$ cat src/rtl/block_output_pkg.sv
// -----------------------------------------------------------------------------
// block_output_pkg
//   Shared definitions for the transmit end of the router-to-router link:
//   default geometry, header field offsets, FSM state encoding and the
//   packet-position helper used by the framing logic.
//   No ports (package).
// -----------------------------------------------------------------------------
package block_output_pkg;

  localparam int DW_DEF      = 8;   // flit width
  localparam int PKT_LEN_DEF = 4;   // flits per packet (header + body/tail)
  localparam int DEPTH_DEF   = 4;   // FIFO depth in flits

  // flit_cnt is a fixed 2-bit port, so PKT_LEN is limited to 2..4.
  localparam int FLIT_CNT_W = 2;
  localparam int DEST_W     = 4;

  // Header field offsets: dest = {X, Y}.
  localparam int DEST_X_HI = 3;
  localparam int DEST_X_LO = 2;
  localparam int DEST_Y_HI = 1;
  localparam int DEST_Y_LO = 0;

  typedef enum logic {
    IDLE = 1'b0,
    SEND = 1'b1
  } tx_state_e;

  // Position of the next flit within a packet, wrapping after the tail.
  function automatic logic [FLIT_CNT_W-1:0] next_flit_cnt(
    input logic [FLIT_CNT_W-1:0] cnt,
    input int                    pkt_len
  );
    if (cnt == FLIT_CNT_W'(pkt_len - 1)) begin
      return '0;
    end
    return cnt + 1'b1;
  endfunction

endpackage

$ cat src/rtl/block_output_flit_fifo.sv
// -----------------------------------------------------------------------------
// flit_fifo
//   Synchronous DEPTH x DW flit FIFO. The head entry stays in the FIFO until
//   it is popped, so the consumer can present it for as long as it likes.
//   A push into a full FIFO is accepted only when a pop frees a slot in the
//   same cycle; otherwise the data is dropped.
//
//   Ports:
//     clk, rst     clock (rising edge), asynchronous active-low reset
//     push, din    write request and data
//     push_ack     the push is actually taken this cycle
//     pop          remove the head entry (ignored when empty)
//     head         entry at the read pointer
//     head_next    entry behind the head (valid when count >= 2)
//     full, empty  occupancy flags
//     count        number of stored flits
// -----------------------------------------------------------------------------
module flit_fifo
  import block_output_pkg::*;
#(
  parameter int DEPTH = DEPTH_DEF,
  parameter int DW    = DW_DEF
) (
  input  logic                   clk,
  input  logic                   rst,
  input  logic                   push,
  input  logic [DW-1:0]          din,
  output logic                   push_ack,
  input  logic                   pop,
  output logic [DW-1:0]          head,
  output logic [DW-1:0]          head_next,
  output logic                   full,
  output logic                   empty,
  output logic [$clog2(DEPTH):0] count
);

  localparam int AW = $clog2(DEPTH);

  logic [DW-1:0] mem [DEPTH];

  logic [AW-1:0] wr_ptr_q, wr_ptr_d;
  logic [AW-1:0] rd_ptr_q, rd_ptr_d;
  logic [AW:0]   count_q,  count_d;
  logic [AW-1:0] rd_ptr_inc;
  logic          do_push, do_pop;

  assign full  = (count_q == (AW+1)'(DEPTH));
  assign empty = (count_q == '0);
  assign count = count_q;

  assign do_pop   = pop && !empty;
  // When full, the slot being freed by this cycle's pop is the one written.
  assign do_push  = push && (!full || do_pop);
  assign push_ack = do_push;

  // DEPTH is a power of two, so the pointers wrap naturally.
  assign rd_ptr_inc = rd_ptr_q + 1'b1;
  assign head       = mem[rd_ptr_q];
  assign head_next  = mem[rd_ptr_inc];

  always_comb begin
    wr_ptr_d = wr_ptr_q;
    rd_ptr_d = rd_ptr_q;
    count_d  = count_q;
    if (do_push) begin
      wr_ptr_d = wr_ptr_q + 1'b1;
    end
    if (do_pop) begin
      rd_ptr_d = rd_ptr_inc;
    end
    case ({do_push, do_pop})
      2'b10:   count_d = count_q + 1'b1;
      2'b01:   count_d = count_q - 1'b1;
      default: count_d = count_q;
    endcase
  end

  always_ff @(posedge clk or negedge rst) begin
    if (!rst) begin
      wr_ptr_q <= '0;
      rd_ptr_q <= '0;
      count_q  <= '0;
    end else begin
      wr_ptr_q <= wr_ptr_d;
      rd_ptr_q <= rd_ptr_d;
      count_q  <= count_d;
    end
  end

  // Storage carries no reset: stale entries are unreachable once the
  // pointers and count are cleared.
  always_ff @(posedge clk) begin
    if (do_push) begin
      mem[wr_ptr_q] <= din;
    end
  end

endmodule

$ cat src/rtl/block_output.sv
// -----------------------------------------------------------------------------
// block_output
//   Transmit end of a router-to-router link. Flits from the crossbar are
//   buffered in a small FIFO and serialised to the downstream block_input
//   with a val/ret handshake (val & ret in one cycle = flit accepted).
//   Fixed-length packet framing drives busy/flit_cnt/dest for the switch
//   allocator.
//
//   Ports:
//     clk, rst     clock (rising edge), asynchronous active-low reset
//     wr_en        crossbar pushes wr_data this cycle
//     wr_data      flit from crossbar
//     full         FIFO full; crossbar must not push
//     val          Data_out holds a valid flit
//     ret          downstream acknowledge
//     Data_out     flit to downstream node (holds last value when val=0)
//     busy         packet in progress on this port
//     flit_cnt     index of the Data_out flit within its packet (0 = header)
//     dest         {X,Y} of the current packet, captured from the header
// -----------------------------------------------------------------------------
module block_output
  import block_output_pkg::*;
#(
  parameter int DEPTH   = DEPTH_DEF,
  parameter int PKT_LEN = PKT_LEN_DEF,
  parameter int DW      = DW_DEF
) (
  input  logic                  clk,
  input  logic                  rst,
  input  logic                  wr_en,
  input  logic [DW-1:0]         wr_data,
  output logic                  full,
  output logic                  val,
  input  logic                  ret,
  output logic [DW-1:0]         Data_out,
  output logic                  busy,
  output logic [FLIT_CNT_W-1:0] flit_cnt,
  output logic [DEST_W-1:0]     dest
);

  localparam int CNT_W = $clog2(DEPTH) + 1;

  tx_state_e             state_q, state_d;
  logic [DW-1:0]         data_q, data_d;
  logic [FLIT_CNT_W-1:0] flit_cnt_q, flit_cnt_d;
  logic [DEST_W-1:0]     dest_q, dest_d;
  logic                  busy_q, busy_d;

  logic                  fifo_empty;
  logic                  push_ack;
  logic [CNT_W-1:0]      fifo_count;
  logic [DW-1:0]         fifo_head;
  logic [DW-1:0]         fifo_head_next;
  logic                  accept;
  logic                  more_queued;
  logic                  is_tail;

  // The presented flit is the FIFO head; it is removed only on acceptance.
  assign accept = (state_q == SEND) && ret;

  flit_fifo #(
    .DEPTH (DEPTH),
    .DW    (DW)
  ) u_fifo (
    .clk       (clk),
    .rst       (rst),
    .push      (wr_en),
    .din       (wr_data),
    .push_ack  (push_ack),
    .pop       (accept),
    .head      (fifo_head),
    .head_next (fifo_head_next),
    .full      (full),
    .empty     (fifo_empty),
    .count     (fifo_count)
  );

  // Another flit remains behind the one being accepted.
  assign more_queued = (fifo_count > CNT_W'(1));
  assign is_tail     = (flit_cnt_q == FLIT_CNT_W'(PKT_LEN - 1));

  always_comb begin
    state_d    = state_q;
    data_d     = data_q;
    flit_cnt_d = flit_cnt_q;
    dest_d     = dest_q;
    busy_d     = busy_q;

    case (state_q)
      IDLE: begin
        if (!fifo_empty) begin
          state_d = SEND;
          data_d  = fifo_head;
        end
      end
      SEND: begin
        if (ret) begin
          if (more_queued) begin
            data_d = fifo_head_next;
          end else if (push_ack) begin
            // FIFO held only the accepted flit; the flit being written now
            // is the next head, so forward it directly.
            data_d = wr_data;
          end else begin
            state_d = IDLE;
          end
        end
      end
      default: state_d = IDLE;
    endcase

    if (accept) begin
      flit_cnt_d = next_flit_cnt(flit_cnt_q, PKT_LEN);
      if (flit_cnt_q == '0) begin
        dest_d = {data_q[DEST_X_HI:DEST_X_LO], data_q[DEST_Y_HI:DEST_Y_LO]};
      end
    end

    // Packets are fixed length, so whatever is queued after a tail is the
    // next header and keeps the port busy.
    if (push_ack) begin
      busy_d = 1'b1;
    end
    if (accept && is_tail) begin
      busy_d = more_queued || push_ack;
    end
  end

  always_ff @(posedge clk or negedge rst) begin
    if (!rst) begin
      state_q    <= IDLE;
      data_q     <= '0;
      flit_cnt_q <= '0;
      dest_q     <= '0;
      busy_q     <= 1'b0;
    end else begin
      state_q    <= state_d;
      data_q     <= data_d;
      flit_cnt_q <= flit_cnt_d;
      dest_q     <= dest_d;
      busy_q     <= busy_d;
    end
  end

  assign val      = (state_q == SEND);
  assign Data_out = data_q;
  assign busy     = busy_q;
  assign flit_cnt = flit_cnt_q;
  assign dest     = dest_q;

endmodule

$ cat config.mk
export PLATFORM = ihp-sg13g2
export DESIGN_NAME = block_output
export DESIGN_NICKNAME = d
export VERILOG_FILES = /design/src/rtl/block_output_pkg.sv /design/src/rtl/block_output_flit_fifo.sv /design/src/rtl/block_output.sv
export SDC_FILE = /design/constraint.sdc
export NUM_CORES = 1
export LEC_CHECK = 0
export BUFFER_PORTS_ARGS = -buffer_cell sg13g2_buf_2
export CELL_PAD_IN_SITES_DETAIL_PLACEMENT = 0
export CELL_PAD_IN_SITES_GLOBAL_PLACEMENT = 1
export CORE_ASPECT_RATIO = 0.75
export CORE_MARGIN = 20
export CORE_UTILIZATION = 41
export DETAILED_ROUTE_END_ITERATION = 8
export PLACE_DENSITY_LB_ADDON = 0.1
export SLEW_MARGIN = 20
export SYNTH_ARGS = -nofsm -noshare
export SYNTH_HDL_FRONTEND = slang
export SYNTH_SLANG_ARGS = --single-unit
$ cat constraint.sdc
create_clock -name clk -period 2.3 [get_ports clk]
set_input_delay 0.46 -clock clk [delete_from_list [all_inputs] [get_ports clk]]
set_output_delay 0.46 -clock clk [all_outputs]
set_load 0.03 [all_outputs]
# Word-level counts from Yosys, hierarchy flattened
# Memories as Yosys holds them, arrays and structs flattened.
# Index checks and enable logic that the tools add are counted.
# totals
regBits	23
ram_bits	32
in_bits	12
output_inout_bits	17
mem_count	1
# op_classes
addsub	5
order_cmp	1
eq_ne	7
mux	18
bitwise_logic	1
reduce_logical	14
# mem_list
name	depth	width	read_ports	rd_clocked_by_memory_dff	wr	line	text
u_fifo.mem	4	8	2	0	1	block_output_flit_fifo.sv:39	logic [DW-1:0] mem [DEPTH];
# op_table
cell	count
8-bit two-way mux	4
8-bit case mux with 2 select lines	1
1-bit two-way mux	9
2-bit by 1-bit adder with 2-bit output, second input constant	3
3-bit case mux with 2 select lines	1
2-bit equality test, second input constant	2
1-bit logical AND	4
2-bit two-way mux	2
2-bit inequality test, second input constant	2
2-bit nonzero test	2
3-bit by 1-bit adder with 3-bit output, second input constant	1
3-bit equality test, second input constant	1
3-bit by 1-bit greater-than comparator with 1-bit output, second input constant	1
3-bit logical NOT	1
3-bit by 1-bit inequality test with 1-bit output, second input constant	1
3-bit AND reduction	1
3-bit by 1-bit subtractor with 3-bit output, second input constant	1
2-bit by 1-bit equality test with 1-bit output, second input constant	1
1-bit logical NOT	2
2-bit logical NOT	1
1-bit logical OR	2
1-bit case mux with 2 select lines	1
2-bit AND reduction	1
1-bit NOT	1

# Longest topological paths before layout
# Gate-level depths: netlist (run 1).
# logic_depth
ltp_word	9
depth_mapped	6
mapped_depth_nobuf	4

# Hierarchy
# From an unflattened synthesis (run 1), not the netlist that was laid out.
# hier_totals
hier_cells	202
hier_area_um2	5243.5
# modules_own_cells
mod	n_inst	cells_each	area_each_um2	seq_area_each_um2
flit_fifo	1	138	3723.1	1910.6
block_output	1	64	1520.4	783.8

# Worst setup path before layout (run 1)
# Ideal clock, no wire load.
# synth_path
path_type	in2reg
startpoint	input port ret
endpoint	memory u_fifo.mem[0][0] in the netlist's numbering
t_arrival_ps	1089
t_required_ps	2178
path_slack_ps	1089
cell_stages	5
n_path_buf	1
path_cell_list	nand2_2 > nand3_1 > nand4_1 > buf_4 > mux2_1
# synth_via
elab_chain_cells	6
# synth_rtl
element	line	text
from (decl)	block_output.sv:34	input logic ret,
1-bit logical AND	block_output.sv:59	assign accept = (state_q == SEND) && ret;
1-bit logical AND	block_output_flit_fifo.sv:51	assign do_pop = pop && !empty;
1-bit logical OR	block_output_flit_fifo.sv:53	assign do_push = push && (!full || do_pop);
1-bit logical AND	block_output_flit_fifo.sv:53	
1-bit two-way mux	block_output_flit_fifo.sv:93	if (do_push) begin
1-bit two-way mux (implied by the code)	block_output_flit_fifo.sv:94	mem[wr_ptr_q] <= din;
to (decl)	block_output_flit_fifo.sv:39	
# Every way passes these cells.

# Worst setup path after layout (run 1)
# layout_path
startpoint	register u_fifo.count_q[1] (netlist: u_fifo.count[1])
endpoint	memory u_fifo.mem[1][3] in the netlist's numbering
# layout_via
elab_chain_cells	7
elab_cells_between_ends	9
# layout_rtl
element	line	text
from (decl)	block_output_flit_fifo.sv:43	logic [AW:0] count_q, count_d;
from (signal assigned)	block_output_flit_fifo.sv:86	count_q <= count_d;
3-bit logical NOT	block_output_flit_fifo.sv:48	assign empty = (count_q == '0);
1-bit logical NOT	block_output_flit_fifo.sv:51	
1-bit logical AND	block_output_flit_fifo.sv:51	
1-bit logical OR (*)	block_output_flit_fifo.sv:53	
1-bit logical AND (*)	block_output_flit_fifo.sv:53	
1-bit two-way mux (*)	block_output_flit_fifo.sv:93	
1-bit two-way mux (implied by the code) (*)	block_output_flit_fifo.sv:94	
# Mark *: on every way between the ends. The rest lies on a longest branch, timed or not.

==> results.yml, run 1 <==
outcome:
  run_status: "finished clean"
clock_network:
  numCtsBuffers: 9
  cts.sinks: 55
  cts_tree: "built"
  cts_resized: 0
  insertion_delay_ns: 0.24
  clk_pin_slew_ns: 0.05
  root_buffer: "buf_4"
  cts_buffer_depth: 2
  h-tree-depth: 3
  cts_hold_buf: 0
  cts_setup_buffers: 0
critical_path:
  path_class: "reg -> reg"
  cp.required_ns: 2.42
  cp-end-kind: "flip-flop"
  cp-start-kind: "flip-flop"
  worstPathMaxFanout: 8
  arrival_ns: 1.79
floorplan:
  die_h_um: 137
  dieWidth_um: 169
  die_area_um2: 23100
  rows: 24
  tapCellCount: 0
  core_um2: 11700
  initial_utilization_pct: 43.8
  ioPinCount: 29
final_layout:
  finish.utilization_pct: 48.3
  n_fill_cell: 653
  diodes: 0
  layout.cells.non_filler: 267
  syn2layout_area_growth_pct: 10.2
  final_area_um2: 5630
  drive_above_1_share_pct: 14.6
  finalNetCount: 280
timing:
  holdWs_ns: 0.307
  final_hold_viol_count: 0
  setup_tns_ns: 0
  max_freq_mhz: 598
  drv_fanout: 0
  finalSetupViolations: 0
  fin_crit_ns: 1.67
  rsz0062_at_grt: "false"
  fin_crit_sh_pct: 72.7
  clock-skew-final_ns: 0.00614
  relSlewSlack_pct: 63.6
  worst_pin_slew_ns: 0.913
  finalMaxSlewViolations: 0
yosys:
  synth_warnings: 1
  synth_top_area_share_pct: 52.7
  synth.avg_cell_area_um2: 25.8
  ys_ff_latch: 55
  syn_inst: 198
  synthDistinctLibCells: 26
  synth.largest_area_cell: "dfrbpq_1"
  synth_area_um2: 5110
  ys_seq_area_share_pct: 52.7
  synthTopCellsByArea: "dfrbpq_1 (53%), mux2_1 (22%), mux4_1 (12%)"
power_and_ir_drop:
  ir_drop_mv: 5.69
  cellLeakagePower_uw: 0.407
  power-per-cell-area_nw_per_um2: 727
placement:
  dpl_cell_area_um2: 5500
  dp.cells: 257
  dpl.hpwl_um: 5850
  io_buffers: 28
  place.gp.congestion: 0.477
detailed_routing:
  via_count: 1662
  wl_per_cell_um: 29.8
  wl_um: 7960
  drc_errors: 0
  drtIter0Drc: 76
  viasPerCell: 6.22
  ant_nets: 0
  first_pass_iters: 4
global_routing:
  antenna_found_initial: 0
  grt_pass1_vias: 1907
  grt_usage_pct: 5.06
  grt_max_degree: 9
  gr-total-overflow: 0
  grt_pass1_wl_um: 12500
worst_hold_path:
  hp-class: "reg -> reg"
flow_run:
  cap_violations: 0
==> per-layer routing <==
layer   GRT usage (%)  wire length (um)  vias to the layer above
Metal1              -                 -                      902
Metal2           10.4              3550                      754
Metal3           9.86              4320                        6
Metal4              0                91                        0
Metal5              0                 0                        -
==> Yosys cell counts <==
cell type,n
nand3_1,9
buf_1,2
buf_8,2
nand2b_1,1
o21ai_1,3
buf_4,8
or3_1,1
buf_2,1
a21oi_1,3
nor3_1,2
tiehi,1
and2_1,1
mux2_1,62
nor2_1,4
or2_1,3
nand2_2,1
xor2_1,1
a22oi_1,1
nand3b_1,1
inv_1,4
mux4_1,16
nand2_1,5
xnor2_1,5
dfrbpq_1,55
nand4_1,5
nor2_2,1
==> per-stage QoR <==
step | worst slack (ns) | total power (uW)
after floorplan | 1.09 | 3460
after global placement | 0.406 | 3770
after detailed placement | 0.422 | 3790
after CTS | 0.666 | 4140
after global routing | 0.537 | 4310
final | 0.628 | 4090
==> registers in the layout, summed over array words and instances, names as in the netlist <==
register	count
busy	1
u_fifo.rd_ptr_q	2
val	1
u_fifo.wr_ptr_q	2
u_fifo.count	3
Data_out	8
flit_cnt	2
u_fifo.mem	32
dest	4
==> cells in the final DEF, fill, tap and decap left out, drive strengths merged <==
cell	netlist	final
nand4	5	5
nor2	5	5
xor2	1	1
nand3b	1	1
mux4	16	16
tiehi	1	32
a21oi	3	3
a22oi	1	1
o21ai	3	3
nor3	2	2
or3	1	1
inv	4	5
buf	13	50
xnor2	5	5
mux2	62	62
or2	3	3
nand3	9	9
nand2b	1	1
and2	1	1
nand2	6	6
dfrbpq	55	55
==> critical path, stage by stage (launching register included) <==
cell      delay, ns
dfrbpq_1       0.29
nor2_2         0.09
nand3_1        0.12
nand4_1        0.77
mux2_1         0.28
==> kinds of logic (layout without fill, tap and decap cells) <==
logic type                count (synthesis)  after routing  synth area share (%)
AOI/OAI and AO/OA                         7              7                  1.28
DFF                                      55             55                  52.7
other                                     1             32                 0.142
muxes                                    78             78                  33.9
buffers and inverters                    17             55                  4.08
and+or+nand+nor                          34             34                  6.11
xor gates and xnor gates                  6              6                  1.70
==> power by group <==
part | switching [uW] | internal, uW
logic | 624 | 940
registers | 231 | 1950
clock network | 201 | 146
total | 1060 | 3040
==> path summary, 6_finish.rpt <==
kind                                       from                 end  slack, ns  cells after the start
worst max-delay path            u_fifo.count[1]    u_fifo.mem[1][3]       0.63                      4
worst min-delay path                flit_cnt[1]         flit_cnt[1]       0.31                      1
worst max register to register  u_fifo.count[1]    u_fifo.mem[1][3]       0.63                      4
worst min register to register      flit_cnt[1]         flit_cnt[1]       0.31                      1
max in group asynchronous                   rst  u_fifo.wr_ptr_q[1]       1.38                      3
min in group asynchronous                   rst                busy       0.40                      1
==> area by class of cell <==
type | count | area (um2) | area share (%)
clock inverters | 1 | 5.44 | 0.0966
multi-input cells | 125 | 2200 | 39.0
repair buffers | 41 | 348 | 6.19
tie cells | 32 | 232 | 4.12
clock buffers | 9 | 131 | 2.32
inverters | 4 | 21.8 | 0.387
flip-flops and latches | 55 | 2690 | 47.8
Note: power is estimated with default switching activity, not from simulation.
==> run 2: changes to the inputs <==
- clock period: 2.3 -> 1.4 ns (I/O delays scaled with it)
==> run 2 against run 1 <==
Core utilization grew 0.87 points. Global-route usage decreased by 0.13 points. Cell area up 1.8%. Critical path depth grew 1. Cell count up 3.4%. Non-clock buffer count up 9. First-iteration DRC count is 21% lower. Worst setup slack got worse by 0.46 ns. Flip-flop and latch count unchanged. Highest routed layer unchanged.
==> results.yml, run 2 (same netlist as run 1, synthesis figures left out) <==
outcome:
  run_status: "finished clean"
detailed_routing:
  viasPerCell: 5.89
  wl_metal2_um: 3650
  first_pass_iters: 4
  via_count: 1626
  wl_um: 7770
  wl_metal4_um: 40
  drtIter0Drc: 60
  drc_errors: 0
  ant_nets: 0
  route.metal3.wl_um: 4080
  wl_per_cell_um: 28.2
floorplan:
  core_um2: 11700
  die_h_um: 137
  dieWidth_um: 169
  rows: 24
  die_area_um2: 23100
  ioPinCount: 29
  initial_utilization_pct: 43.8
  tapCellCount: 0
critical_path:
  path_class: "reg -> reg"
  cp.required_ns: 1.52
  cp-start-kind: "flip-flop"
  arrival_ns: 1.35
  worstPathMaxFanout: 8
  cp-end-kind: "flip-flop"
placement:
  dp.cells: 266
  io_buffers: 28
  dpl.hpwl_um: 5840
  place.gp.congestion: 0.479
final_layout:
  syn2layout_area_growth_pct: 12.2
  finish.utilization_pct: 49.1
  mostFrequentLayoutCell: "mux2_1"
  diodes: 0
  finalNetCount: 289
  largest_register_ffs: 32
  drive_above_1_share_pct: 16.3
  top_register: "u_fifo.mem"
  layout.cells.non_filler: 276
  final_cell_mix: "mux2_1 (62), dfrbpq_1 (55), tiehi (32)"
clock_network:
  cts_tree: "built"
  cts_resized: 0
  root_buffer: "buf_4"
  insertion_delay_ns: 0.24
  h-tree-depth: 3
  cts_setup_buffers: 0
  cts_buffer_depth: 2
  clk_pin_slew_ns: 0.05
  cts.sinks: 55
  numCtsBuffers: 9
  cts_hold_buf: 0
power_and_ir_drop:
  cellLeakagePower_uw: 0.405
  power-per-cell-area_nw_per_um2: 1180
  total_power_uw: 6740
  ir_drop_mv: 11.4
timing:
  holdWs_ns: 0.261
  max_freq_mhz: 813
  final_hold_viol_count: 0
  setup_tns_ns: 0
  clock-skew-final_ns: 0.00702
  relSlewSlack_pct: 90.2
  rsz0062_at_grt: "false"
  finalSetupViolations: 0
  drv_fanout: 0
  fin_crit_sh_pct: 87.8
  fin_crit_ns: 1.23
  worst_pin_slew_ns: 0.245
  finalMaxSlewViolations: 0
worst_hold_path:
  hp-class: "in -> reg"
global_routing:
  grt_max_degree: 9
  gr-total-overflow: 0
  grt_pass1_wl_um: 12200
  antenna_found_initial: 0
  grt_pass1_vias: 1849
  grt_usage_pct: 4.93
flow_run:
  cap_violations: 0
[run 2: worst paths after layout]
kind / startpoint / slack (ns) / end / depth (start not counted)
worst min register to register: flit_cnt[1] / 0.31 / flit_cnt[1] / 1
worst max register to register: u_fifo.count[1] / 0.17 / u_fifo.mem[1][2] / 5
worst max-delay path: u_fifo.count[1] / 0.17 / u_fifo.mem[1][2] / 5
max in group asynchronous: rst / 0.83 / dest[1] / 2
worst min-delay path: wr_data[1] / 0.26 / u_fifo.mem[1][1] / 2
min in group asynchronous: rst / 0.27 / busy / 1
[run 2: routing by layer]
layer | GRT usage (%) | share of wire [%] | vias to the layer above
Metal2 | 10.6 | 47 | 702
Metal3 | 9.27 | 52 | 6
Metal1 | - | - | 918
Metal4 | 0 | 0.51 | 0
Metal5 | 0 | 0 | -
[run 2: final cells by class]
type,count,area [um2]
tie cells,32,232
flip-flops and latches,55,2690
repair buffers,50,450
multi-input cells,125,2200
clock buffers,9,131
clock inverters,1,5.44
inverters,4,21.8
fillers,656,5940
[run 2: worst max-delay path, stage by stage, from the launching register on]
cell and delay [ns]:
dfrbpq_1 0.25, nor2_2 0.10, nand3_1 0.21, nand4_1 0.11
buf_1 0.24, mux2_1 0.21
[run 2: per-stage QoR]
step / setup slack [ns] / cell area (um2)
2_1_floorplan: 0.325 / 5330
3_3_place_gp: 0.118 / 5600
3_5_place_dp: 0.0856 / 5600
4_1_cts: 0.161 / 5730
5_1_grt: 0.0453 / 5730
6_report: 0.170 / 5730
[run 2: report_power, final]
group | switching [uW] | internal [uW] | total, uW
registers | 404 | 3210 | 3610
clock network | 330 | 240 | 570
logic | 980 | 1580 | 2560
